==> src/rtl/bnn_stream_loader.sv <==
// Byte-stream loader for the 4-neuron binarized MLP: loads input/weight/bias registers, runs, returns result byte.
// Optional BNN_LOADER_CHECKSUM_EN: each load is followed by an XOR checksum byte, and the commit happens only if it matches.
module bnn_stream_loader #(
  parameter int EVAL_CYCLES = 2,
  parameter int W_WIDTH     = 16
) (
  input  logic               clk,
  input  logic               rst,
  input  logic [7:0]         rx_data,
  input  logic               rx_valid,
  output logic               rx_ready,
  output logic [7:0]         tx_data,
  output logic               tx_valid,
  input  logic               tx_ready,
  output logic [3:0]         mlp_input,
  output logic [W_WIDTH-1:0] mlp_weights,
  output logic [W_WIDTH-1:0] mlp_bias,
  input  logic [3:0]         mlp_result,
  output logic               busy,
  output logic               err
);

  localparam logic [7:0] CMD_IN  = 8'h01;
  localparam logic [7:0] CMD_WT  = 8'h02;
  localparam logic [7:0] CMD_BS  = 8'h03;
  localparam logic [7:0] CMD_RUN = 8'h04;
  localparam logic [7:0] EVAL_LAST = 8'(EVAL_CYCLES);

  typedef enum logic [1:0] {T_IN, T_WT, T_BS} tgt_t;

  typedef struct packed {
    tgt_t       tgt;
    logic [7:0] need;
  } cmd_t;

`ifdef BNN_LOADER_CHECKSUM_EN
  typedef enum logic [2:0] {S_IDLE, S_PAYLOAD, S_CHECK, S_EVAL, S_SEND} state_t;
`else
  typedef enum logic [2:0] {S_IDLE, S_PAYLOAD, S_EVAL, S_SEND} state_t;
`endif

  state_t             state, state_nx;
  cmd_t               cur, dec;
  logic [7:0]         cnt;
  logic [7:0]         csum;
  logic [W_WIDTH-1:0] shadow;
  logic [W_WIDTH-1:0] shift_nx;
  logic [W_WIDTH-1:0] commit_word;
  logic               take, is_load, last, commit, bad, eval_done;

  assign take     = rx_valid && rx_ready;
  assign shift_nx = {shadow[W_WIDTH-9:0], rx_data};
  assign last     = (cnt == cur.need - 8'd1);
  assign busy     = (state != S_IDLE);

`ifdef BNN_LOADER_CHECKSUM_EN
  assign rx_ready    = !rst && (state == S_IDLE || state == S_PAYLOAD || state == S_CHECK);
  assign commit_word = shadow;
`else
  assign rx_ready    = !rst && (state == S_IDLE || state == S_PAYLOAD);
  assign commit_word = shift_nx;
`endif

  always_comb begin
    is_load = 1'b0;
    dec     = '{tgt: T_IN, need: 8'd1};
    case (rx_data)
      CMD_IN:  begin is_load = 1'b1; dec = '{tgt: T_IN, need: 8'd1}; end
      CMD_WT:  begin is_load = 1'b1; dec = '{tgt: T_WT, need: 8'd2}; end
      CMD_BS:  begin is_load = 1'b1; dec = '{tgt: T_BS, need: 8'd2}; end
      default: ;
    endcase
  end

  always_ff @(posedge clk) begin
    if (rst) state <= S_IDLE;
    else     state <= state_nx;
  end

  always_comb begin
    state_nx  = state;
    commit    = 1'b0;
    bad       = 1'b0;
    eval_done = 1'b0;
    case (state)
      S_IDLE:
        if (take) begin
          if (is_load)                state_nx = S_PAYLOAD;
          else if (rx_data == CMD_RUN) state_nx = S_EVAL;
          else                         bad      = 1'b1;
        end
      S_PAYLOAD:
        if (take && last) begin
`ifdef BNN_LOADER_CHECKSUM_EN
          state_nx = S_CHECK;
`else
          commit   = 1'b1;
          state_nx = S_IDLE;
`endif
        end
`ifdef BNN_LOADER_CHECKSUM_EN
      S_CHECK:
        if (take) begin
          if (rx_data == csum) commit = 1'b1;
          else                 bad    = 1'b1;
          state_nx = S_IDLE;
        end
`endif
      // First EVAL cycle lets the freshly held mlp_* values propagate; sampling lands EVAL_CYCLES later.
      S_EVAL:
        if (cnt == EVAL_LAST) begin
          eval_done = 1'b1;
          state_nx  = S_SEND;
        end
      S_SEND:
        if (tx_ready) state_nx = S_IDLE;
      default: state_nx = S_IDLE;
    endcase
  end

  always_ff @(posedge clk) begin
    if (rst) begin
      cur         <= '{tgt: T_IN, need: 8'd1};
      cnt         <= '0;
      csum        <= '0;
      shadow      <= '0;
      tx_data     <= '0;
      tx_valid    <= 1'b0;
      mlp_input   <= '0;
      mlp_weights <= '0;
      mlp_bias    <= '0;
      err         <= 1'b0;
    end else begin
      err <= bad;
      case (state)
        S_IDLE:
          if (take) begin
            cnt <= '0;
            if (is_load) begin
              cur    <= dec;
              csum   <= rx_data;
              shadow <= '0;
            end
          end
        S_PAYLOAD:
          if (take) begin
            shadow <= shift_nx;
            csum   <= csum ^ rx_data;
            cnt    <= cnt + 8'd1;
          end
        S_EVAL:
          cnt <= cnt + 8'd1;
        S_SEND:
          if (tx_ready) tx_valid <= 1'b0;
        default: ;
      endcase
      if (eval_done) begin
        tx_data  <= {4'h0, mlp_result};
        tx_valid <= 1'b1;
      end
      // Targets change only here, so a partial payload is never visible.
      if (commit) begin
        case (cur.tgt)
          T_IN:    mlp_input   <= commit_word[3:0];
          T_WT:    mlp_weights <= commit_word;
          T_BS:    mlp_bias    <= commit_word;
          default: ;
        endcase
      end
    end
  end

endmodule

==> config.mk <==
export PLATFORM = ihp-sg13g2
export DESIGN_NAME = bnn_stream_loader
export DESIGN_NICKNAME = d
export VERILOG_FILES = /design/src/rtl/bnn_stream_loader.sv
export SDC_FILE = /design/constraint.sdc
export NUM_CORES = 1
export LEC_CHECK = 0
export ABC_AREA = 1
export BUFFER_PORTS_ARGS = -buffer_cell sg13g2_buf_1
export CAP_MARGIN = 20
export CORE_MARGIN = 24
export CORE_UTILIZATION = 50
export CTS_BUF_LIST = sg13g2_buf_4
export DETAILED_ROUTE_END_ITERATION = 16
export HOLD_SLACK_MARGIN = 0.1
export PLACE_DENSITY = 0.77
export RECOVER_POWER = 100
export REMOVE_ABC_BUFFERS = 1
export SYNTH_ARGS = -nofsm -noshare
export SYNTH_HDL_FRONTEND = slang
export SYNTH_SLANG_ARGS = --single-unit
==> constraint.sdc <==
create_clock -name clk -period 1.05 [get_ports clk]
set_input_delay 0.0525 -clock clk [delete_from_list [all_inputs] [get_ports clk]]
set_output_delay 0.0525 -clock clk [all_outputs]
set_load 0.005 [all_outputs]
Yosys cells after proc, flatten, opt, wreduce, memory -nomap -nowiden

Cells that the tools add are included.

Add/sub/neg operators: 2
Equality and inequality tests: 18
Multiplexer cells: 24
Bitwise logic cells: 2
Reduce and logical (&&, ||, !) cells: 22

Operators by type and width:

| operator            | count |
|---|---|
| $mux 8              | 5 |
| $eq 8x2->1 const B  | 3 |
| $pmux 8 s3          | 1 |
| $pmux 10 s2         | 1 |
| $mux 3              | 6 |
| $pmux 8 s2          | 1 |
| $pmux 3 s4          | 1 |
| $ne 2x2->1 const B  | 5 |
| $mux 1              | 9 |
| $add 8x1->8 const B | 1 |
| $eq 8x1->1 const B  | 1 |
| $eq 8x3->1 const B  | 1 |
| $eq 8x8->1          | 1 |
| $reduce_and 2->1    | 4 |
| $sub 8x1->8 const B | 1 |
| $eq 3x2->1 const B  | 2 |
| $reduce_and 3->1    | 2 |
| $reduce_bool 2->1   | 3 |
| $reduce_bool 3->1   | 2 |
| $reduce_and 5->1    | 1 |
| $reduce_and 4->1    | 1 |
| $reduce_or 4->1     | 1 |
| $eq 3x1->1 const B  | 1 |
| $logic_and 1x1->1   | 3 |
| 10 further kinds    | 11 |

Bits in registers: 71
Bits of input ports: 16
Output and inout port bits: 48
Word-level logic and storage cells: 79

Logic depth before layout (Yosys ltp)

Gate-level depths: netlist (run 1).

Word-level depth: 8
Mapped depth: 12
Mapped depth without buffers: 11

Least setup slack after synthesis (run 1)

Ideal clock, no wire load.

Kind: register to register
Start point: register cnt[0]
End point: register mlp_weights[10]
Arrival time: 0.988 ns
Setup slack: -0.059 ns
Cell stages (with the launch flop): 13
Path buffers: 1
Path through: dfrbpq_1 > inv_1 > nor2_1 > nand2b_1 > nand2_1 > nand2_1 > nand2_1 > nand3_1 > nor2b_2 > nand2_2 > buf_4 > nand2b_2 > nor2b_1

Word-level cells in the longest chain between the ends: 5

Ends and longest elaborated chain:

| what                              | line | RTL |
|---|---|---|
| from (decl)                       | 44   | `logic [7:0] cnt;` |
| from (signal assigned)            | 149  | `cnt <= cnt + 8'd1;` |
| from (signal assigned)            | 152  | `cnt <= cnt + 8'd1;` |
| $eq 8x8->1                        | 53   | `assign last = (cnt == cur.need - 8'd1);` |
| $logic_and 1x1->1                 | 93   | `if (take && last) begin` |
| $mux 1                            | 93   |  |
| $mux 1                            | 85   | `case (state)` |
| $reduce_and 2->1 (no source line) | -    |  |
| to (signal assigned)              | 165  | `T_WT: mlp_weights <= commit_word;` |
| to (decl)                         | 16   | `output logic [W_WIDTH-1:0] mlp_weights,` |

No other way between the ends.
A chain may end at the register's enable or synchronous reset.

Final worst setup path (run 1)

Start point: register cnt[2]
End point: register mlp_bias[8]

Word-level cells in the longest chain between the ends: 5

Ends and longest elaborated chain:

| what                              | line | RTL |
|---|---|---|
| $eq 8x8->1                        | 53   |  |
| $logic_and 1x1->1                 | 93   |  |
| $mux 1                            | 93   |  |
| $mux 1                            | 85   |  |
| $reduce_and 2->1 (no source line) | -    |  |
| to (signal assigned)              | 166  | `T_BS: mlp_bias <= commit_word;` |
| to (decl)                         | 17   | `output logic [W_WIDTH-1:0] mlp_bias,` |

No other way between the ends.

==> run metrics, run 1 <==
status finished, violations left; failing checks max-fanout violations, negative setup slack; DR vias/cell roughly 5.0; Area growth, synth to finish 39.3%; Pleak ~220 nW; CP Launch Point cnt[2]; num rows 27; clock latency on the worst-skew pair around 0.28 ns; Net Sw Frac 0.191; clock skew between 0.004 and 0.005 ns; max-fanout violation count 1; chip width 156 um; post-synthesis sequential area ratio 0.536; placer congestion estimate about 0.55; max_cap viols 0; WP data required approximately 1.2 ns; wire length on Metal4 just over 600 um; Die H about 160 um; post-DP HPWL between 9 and 10 mm; placed cells 580; drt first pass iters 4; Net Switching 1.02 mW; cell count after synthesis about 400; share of cells above drive strength 1 0.188; Root Buffer Master buf_4; crit path kind register to register; Final Hold Viols 0; worst-path fanout max 8; Ys Warns 1; fillers between 500 and 600; hold path depth 3; Setup TNS -7.73 ns; Metal3 wire length 4.95 mm; commonest non-fill, non-tap cell in the layout buf_1; hold crit path type input pin to register; CTS Buf Count 17; main area contributors after synthesis dfrbpq_1, nor2_1, nand2_1, nor3_1, nand3_1; vias in the first global route 3238; DRC viols 0; Synth Register Bits 64; Sequential cell area ~3100 um^2; Worst EP arrival roughly 1.4 ns; Worst-path clk slew around 0.040 ns; r2r setup slk -0.23 ns; r2r startpoint cnt[2]; count of pins over their slew limit 0; Synth area leader dfrbpq_1; maximum root-to-sink buffer count 2; WL Metal2 between 7 and 8 mm; worst-margin pin slew about 0.21 ns; PwrDens 657 nW/um^2; Slew headroom 0.915; pre-CTS setup slack -0.201 ns; Comb pwr share 0.142; multi-input logic area 2420 um^2; Achievable Freq about 780 MHz; CTS tree done; gr usage total 0.0741; initial antenna violation count 0; RSZ-0062 raised after global routing true; Antenna Nets Post-Route 0; die area 24400 um^2; commonest non-fill, non-tap cells in the layout buf_1, tiehi, dfrbpq_1; final setup fails slightly below 60; clock network power share 0.211; NumNets Final 642; Well Taps 0; synthesized area per cell between 10 and 15 um^2; R2R depth 12; library cells used by synthesis 24; crit path to mlp_bias[8]; Crit. End Element register; vias around 3100; fin cells 624; Tcrit/Tclk final 1.22; core region area approximately 11000 um^2; global-route wire length before repair roughly 20 mm; total clock sinks 64; CP Launch Type register; final worst slack -0.233 ns; Synth top area share 0.536; r2r endpoint mlp_bias[8]; Detailed Route WL ~13 mm; Final Power 5.35 mW; GRT overflow 0; Mapped Area about 5800 um^2; CTS H-tree lvls 4; Routed wire per std cell 20.4 um; pin count of the biggest net entering global routing 17; Port-buffer cells 59; drt initial violations approximately 220; internal power about 4.3 mW; Initial Util 0.531; post-layout minimum cycle time approximately 1.3 ns; Seq pwr share 0.647; ant diodes 0; Max VDD drop 10.8 mV; boundary pin count 64
[kinds of logic (layout without fill, tap and decap cells)]
kind of cell           count (synthesis)  count (layout)  synth area share
AO/OA/AOI/OAI                         36              36            0.0583
buffers and inverters                 68             230            0.0751
flip-flops                            64              64             0.536
other                                  2              68           0.00248
AND/OR/NAND/NOR                      226             226             0.328
[how the worst min path moves through the flow]
stage / start / endpoint / slack, ns
5_1_grt: rst / tx_valid / 0.11
2_1_floorplan: rst / cur[8] / 0.11
3_3_place_gp: mlp_result[1] / tx_data[1] / 0.25
6_report: rst / tx_valid / 0.13
3_5_place_dp: mlp_result[0] / tx_data[0] / 0.26
4_1_cts: rx_valid / err / 0.12
[metrics by stage]
stage                     hold WS, ns  utilization  instance area, um^2
after floorplan                 0.105            -                 6170
after global placement          0.254        0.662                 7300
after detailed placement        0.258        0.662                 7300
after CTS                       0.117        0.724                 7980
after global routing            0.115        0.739                 8150
final                           0.127        0.739                 8150
[synthesized netlist by cell type (all sizes together)]
master,instances
nor2,67
dfrbpq,64
inv,49
nand2,49
nor3,34
nand3,29
a21oi,24
nor2b,24
nand2b,23
buf,19
o21ai,9
a221oi,2
a21o,1
tiehi,1
tielo,1
[routing by layer]
layer	global-route usage	vias up	part of all wire
Metal1	-	1690	-
Metal2	0.199	1336	0.56
Metal3	0.105	97	0.39
Metal4	0.00338	0	0.048
Metal5	0	-	0
[registers in the layout, indices dropped and copies added, names as in the netlist]
name,flops
state,2
shadow,8
err,1
mlp_bias,16
mlp_input,4
tx_data,4
cur,4
cnt,8
mlp_weights,16
tx_valid,1
[critical path: stages (launching register included)]
cell and delay (ns):
dfrbpq_2 0.20, nor2_2 0.07, nand2_2 0.06, nor3_2 0.10
nand2_2 0.08, buf_1 0.07, a21oi_1 0.09, nand3_1 0.10
buf_4 0.12, inv_4 0.04, buf_8 0.08, nor2_1 0.04
nor3_1 0.09
[repair_timing]
item,CTS,global route
resized for setup,41,31
setup buffers,8,8
pin swaps,8,8
endpoints found under the setup margin,53,64
hold buffers,13,0
hold endpoints to repair,20,0
[final cells by class]
cell class                 instances  share of cell area
sequential                        64               0.387
multi-input combinational        262               0.297
timing repair buffer             164               0.189
tie                               68              0.0606
inverter                          49              0.0363
clock buffer                      17              0.0303
[power by group through the flow]
stage | logic, mW | registers [mW] | clock network, mW
final | 0.760 | 3.46 | 1.13
after floorplan | 0.325 | 3.49 | 0
after CTS | 0.665 | 3.46 | 1.16
after detailed placement | 0.594 | 3.49 | 0
after global placement | 0.573 | 3.49 | 0
after global routing | 0.845 | 3.46 | 1.25
No activity file was read; power rests on OpenSTA's default activity.
==> run 2: changes to the inputs <==
Settings changed: ABC_AREA 1 to default, CORE_MARGIN 24 to default, PLACE_DENSITY 0.77 to 0.74.
Clock period 1.05 ns to 1.4 ns, I/O delays scaled along.
==> run 2 against run 1 <==
The run ends with max-fanout violations unresolved. Worst hold slack got worse by 0.00096 ns. Global-route usage fell by 0.14 points. Worst setup slack improved by 0.32 ns. Clock power fell by 25%. Critical endpoint is now mlp_bias[4].
==> run metrics, run 2 <==
status finished, violations left; failing checks max-fanout violations; total clock sinks 64; max-fanout violation count 1; boundary pin count between 60 and 70; maximum root-to-sink buffer count 2; Slew headroom 0.880; commonest non-fill, non-tap cells in the layout buf_1, dfrbpq_1, tiehi; largest registers mlp_bias x16, mlp_weights x16; pin count of the biggest net entering global routing 17; NumNets Final ~500; final setup fails 0; post-synthesis sequential area ratio 0.540; post-DP HPWL between 7 and 8 mm; CTS H-tree lvls 4; hold crit path type input pin to register; Worst EP arrival between 1 and 1.5 ns; placer congestion estimate 0.492; crit path kind register to register; share of cells above drive strength 1 0.0545; WP data required roughly 1.6 ns; Mapped Area roughly 5800 um^2; count leader, synth dfrbpq_1; clock skew 0.00361 ns; Setup TNS 0 ns; Final Hold Viols 0; Net Switching 0.506 mW; Final Power 3.49 mW; core region area about 11000 um^2; Buf+Inv Stages, Crit Path 1; GRT overflow 0; CP peak stage delay 0.23 ns; CP max-delay cell dfrbpq_1; global-route wire length before repair 16.5 mm; clock latency on the worst-skew pair around 0.28 ns; Achievable Freq between 700 and 800 MHz; fillers a little under 600; gr usage total 0.0727; Synth top area share 0.540; Synth Register Bits 64; Routed wire per std cell ~21 um; CTS tree done; hold_ws around 0.13 ns; internal power 2.99 mW; PwrDens slightly below 500 nW/um^2; num rows 28; placed cells between 400 and 500; Worst-path clk slew ~0.04 ns; Detailed Route WL 10.2 mm; chip width roughly 140 um; Well Taps 0; worst-path fanout max 8; Comb pwr share 0.046; library cells used by synthesis 32; CP Launch Type register; vias in the first global route between 2000 and 3000; Root Buffer Master buf_4; Port-buffer cells between 50 and 60; Synth Flop Type dfrbpq_1; crit-path cells nand4_1, nor4_2, a22oi_1, nor2_2, buf_4, mux2_1; DR vias/cell about 5.2; main area contributors after synthesis dfrbpq_1, mux2_1, nor2b_1, nor2_1, a22oi_1; crit-path leading delay family simple AND/OR/NAND/NOR gates; Pleak just under 300 nW; ant diodes 0; Ys Warns 1; CTS Buf Count 17; count of pins over their slew limit 0; DRC viols 0; post-layout util 0.639; commonest non-fill, non-tap cell in the layout buf_1; Post-synth top cells dfrbpq_1, nor2b_1, mux2_1; Seq pwr share 0.712; Antenna Nets Post-Route 0; Crit. End Element register; max_cap viols 0; Net Sw Frac 0.145; Tcrit/Tclk final 0.937; Initial Util 0.513; Area growth, synth to finish 24.6%; cell count after synthesis approximately 310; die area just over 20000 um^2; Max VDD drop about 3.8 mV; worst-margin pin slew about 0.30 ns; synthesized area per cell 18.6 um^2; initial antenna violation count 0; Die H roughly 140 um; drt first pass iters 4; drt initial violations about 110; clock network power share 0.242; post-layout minimum cycle time 1.31 ns; vias 2489; Synth area leader dfrbpq_1; fin cells 477
-- run 2: tightest hold or removal path, delay by kind of cell --
family	cells	cell delay, ns
buffers and inverters	2	0.24
AOI/OAI and AO/OA	1	0.06
-- run 2: path summary, 6_finish.rpt --
kind / from / to / slack [ns] / depth (start not counted)
hold / removal: rst / tx_data[2] / 0.13 / 3
setup / recovery: cnt[5] / mlp_bias[4] / 0.09 / 6
hold reg to reg: tx_data[0] / tx_data[0] / 0.30 / 2
setup reg to reg: cnt[5] / mlp_bias[4] / 0.09 / 6
-- run 2: power by group through the flow --
stage | combinational [mW] | sequential, mW | clock (mW)
detailed placement | 0.131 | 2.51 | 0
global placement | 0.129 | 2.51 | 0
CTS | 0.157 | 2.49 | 0.872
global route | 0.181 | 2.48 | 0.953
finish | 0.161 | 2.49 | 0.847
floorplan | 0.0676 | 2.51 | 0
-- run 2: routing by layer --
| metal | track usage | routed length, um | vias up |
|---|---|---|---|
| Metal1 | - | - | 1358 |
| Metal2 | 0.189 | 5780 | 1104 |
| Metal3 | 0.110 | 4300 | 23 |
| Metal4 | 0 | 81 | 4 |
| Metal5 | 0 | 20 | - |
-- run 2: kinds of logic after synthesis --
logic type	share of synthesized area
buf+inv	0.0447
mux	0.125
simple gates	0.221
compound gates	0.0524
flops	0.540
xor+xnor	0.0150
other cells	0.00250
-- run 2: what timing repair did --
item	4_1_cts	5_1_grt
setup buffers	0	2
hold buffers	15	0
gates resized for setup	0	2
endpoints found under the setup margin	0	24
hold endpoints to repair	22	0
-- run 2: stage by stage --
step | worst slack, ns | area (um^2)
final | 0.0876 | 7230
after global routing | -0.00548 | 7230
after CTS | 0.0416 | 7210
after detailed placement | 0.0490 | 6720
after global placement | 0.116 | 6720
after floorplan | -0.0126 | 6070
-- run 2: final cells by class --
class | count | area, um^2 | area share
sequential | 64 | 3140 | 0.433
multi-input combinational | 217 | 2400 | 0.332
clock buffer | 17 | 247 | 0.0341
tie | 68 | 494 | 0.0682
inverter | 8 | 43.5 | 0.00602
timing repair buffer | 103 | 916 | 0.127
==> run 3: changes to the inputs <==
Settings changed: CORE_UTILIZATION 50 to 23, PLACE_DENSITY 0.74 to default, SLEW_MARGIN from default to 20.
==> run 3 against run 2 <==
The flow still finishes with violations (max-fanout violations). Clock power about the same. Highest routed layer is now Metal4. Combinational power about the same. Largest power group unchanged. Sequential cell count unchanged. Worst hold slack got worse by 0.028 ns. Maximum frequency decreased by 0.46%. Critical path type is now input pin to register. Global-route usage decreased by 3.0 points. Register-to-register slack about the same. Largest cell class unchanged. Sequential power about the same. Non-clock buffer count increased by 4. First-iteration DRC count decreased by 18%. Via count decreased by 1.2%. Power about the same.
==> run metrics, run 3 (synthesis results as in run 2) <==
final setup fails 0; maximum root-to-sink buffer count 2; count of pins over their slew limit 0; num rows between 40 and 50; pre-CTS setup slack roughly 0.031 ns; Root Buffer Master buf_4; Well Taps 0; CTS tree done; PwrDens between 400 and 500 nW/um^2; largest registers mlp_bias x16, mlp_weights x16; Seq pwr share 0.711; Crit. End Element register; CP Launch Type input pin; Antenna Nets Post-Route 0; clock network power share 0.243; Max VDD drop a little under 7 mV; pin count of the biggest net entering global routing 17; gr usage total 0.0423; crit path kind input pin to register; Tcrit/Tclk final 0.942; Slew headroom 0.891; worst-margin pin slew about 0.27 ns; CTS H-tree lvls 4; Port-buffer cells 59; Final Hold Viols 0; Buf+Inv Stages, Crit Path 3; Final Power about 3.5 mW; clock skew ~0.0057 ns; CP Launch Point rx_data[4]; WP data required 1.56 ns; worst-path fanout max 8; final worst slack 0.0815 ns; Initial Util 0.237; CP max-delay cell dlygate4sd3_1; max_cap viols 0; chip width 194 um; Most common cell on crit path buf_1; ant diodes 0; initial antenna violation count 0; core region area ~25000 um^2; vias in the first global route roughly 2700; drt initial violations 93; max-fanout violation count 1; clock latency on the worst-skew pair approximately 0.28 ns; Net Sw Frac 0.145; Detailed Route WL between 10 and 15 mm; DR vias/cell about 5; Hold Startpoint rst; failing checks max-fanout violations; Worst-path clk slew approximately 0.04 ns; Net Switching between 0.5 and 0.6 mW; Die H a little under 200 um; Worst EP arrival between 1 and 1.5 ns; Comb pwr share 0.046; hold_ws approximately 0.099 ns; hold crit path type input pin to register; post-DP HPWL approximately 9.3 mm; CTS Buf Count 17; Achievable Freq 758 MHz; vias roughly 2500; share of cells above drive strength 1 0.0603; commonest non-fill, non-tap cells in the layout buf_1, tiehi, dfrbpq_1; status finished, violations left; NumNets Final 499; r2r startpoint cnt[3]; boundary pin count 64; GRT overflow 0; DRC viols 0; crit-path leading delay family buffers and inverters; CP peak stage delay approximately 0.36 ns; Area growth, synth to finish 25.6%; total clock sinks 64; drt first pass iters 4; commonest non-fill, non-tap cell in the layout buf_1; crit-path cells dlygate4sd3_1, buf_1, or4_1, nor4_1, o21ai_1, buf_1, a22oi_1, nor2_1; die area 37600 um^2; internal power about 3.0 mW; Routed wire per std cell roughly 23 um; Pleak 1100 nW; post-layout minimum cycle time ~1.3 ns; fillers 1655; placer congestion estimate 0.513; global-route wire length before repair between 15 and 20 mm
[run 3: cell count changes in the layout (fill, tap and decap cells not counted), sizes merged]
cell,before,now
buf,105,109
[run 3: power groups by stage]
stage | logic, mW | clock network, mW | registers (mW)
6_report | 0.161 | 0.849 | 2.49
5_1_grt | 0.184 | 0.954 | 2.48
4_1_cts | 0.159 | 0.879 | 2.49
3_5_place_dp | 0.133 | 0 | 2.51
3_3_place_gp | 0.131 | 0 | 2.51
2_1_floorplan | 0.0676 | 0 | 2.51
[run 3: area by class of cell]
class,instances,area (um^2),area share
Sequential cell,64,3140,0.430
Multi-Input combinational cell,217,2400,0.328
Timing Repair Buffer,107,978,0.134
Tie cell,68,494,0.0676
Clock buffer,17,247,0.0338
Inverter,8,43.5,0.00597
[run 3: worst paths after layout]
path	endpoint	cells after the start	slack [ns]
setup / recovery	shadow[4]	8	0.08
hold / removal	shadow[3]	3	0.1
setup reg to reg	mlp_weights[5]	6	0.08
hold reg to reg	tx_data[0]	2	0.30
[run 3: routing by layer]
metal | part of all wire | wire (um) | GRT usage | vias up
Metal3 | 0.47 | 5270 | 0.0729 | 29
Metal1 | - | - | - | 1371
Metal2 | 0.52 | 5880 | 0.0984 | 1059
Metal5 | 0 | 0 | 0 | -
Metal4 | 0.014 | 154 | 0 | 0
[run 3: stage by stage]
step / cell area, um^2 / cells / setup TNS [ns] / util
2_1_floorplan: 6070 / 357 / -0.200 / -
3_3_place_gp: 6780 / 446 / 0 / 0.276
3_5_place_dp: 6780 / 446 / 0 / 0.276
4_1_cts: 7270 / 478 / 0 / 0.296
5_1_grt: 7300 / 481 / -0.0122 / 0.297
6_report: 7300 / 481 / 0 / 0.297
[run 3: repair_timing]
item / CTS / global route
hold buffers: 15 / 0
setup buffers: 0 / 3
endpoints found under the setup margin: 0 / 30
endpoints found under the hold margin: 19 / 0
gates resized for setup: 0 / 4
[run 3: tightest hold or removal path, stage by stage]
cell    delay [ns]
buf_1         0.06
buf_1         0.15
nor2_1        0.07
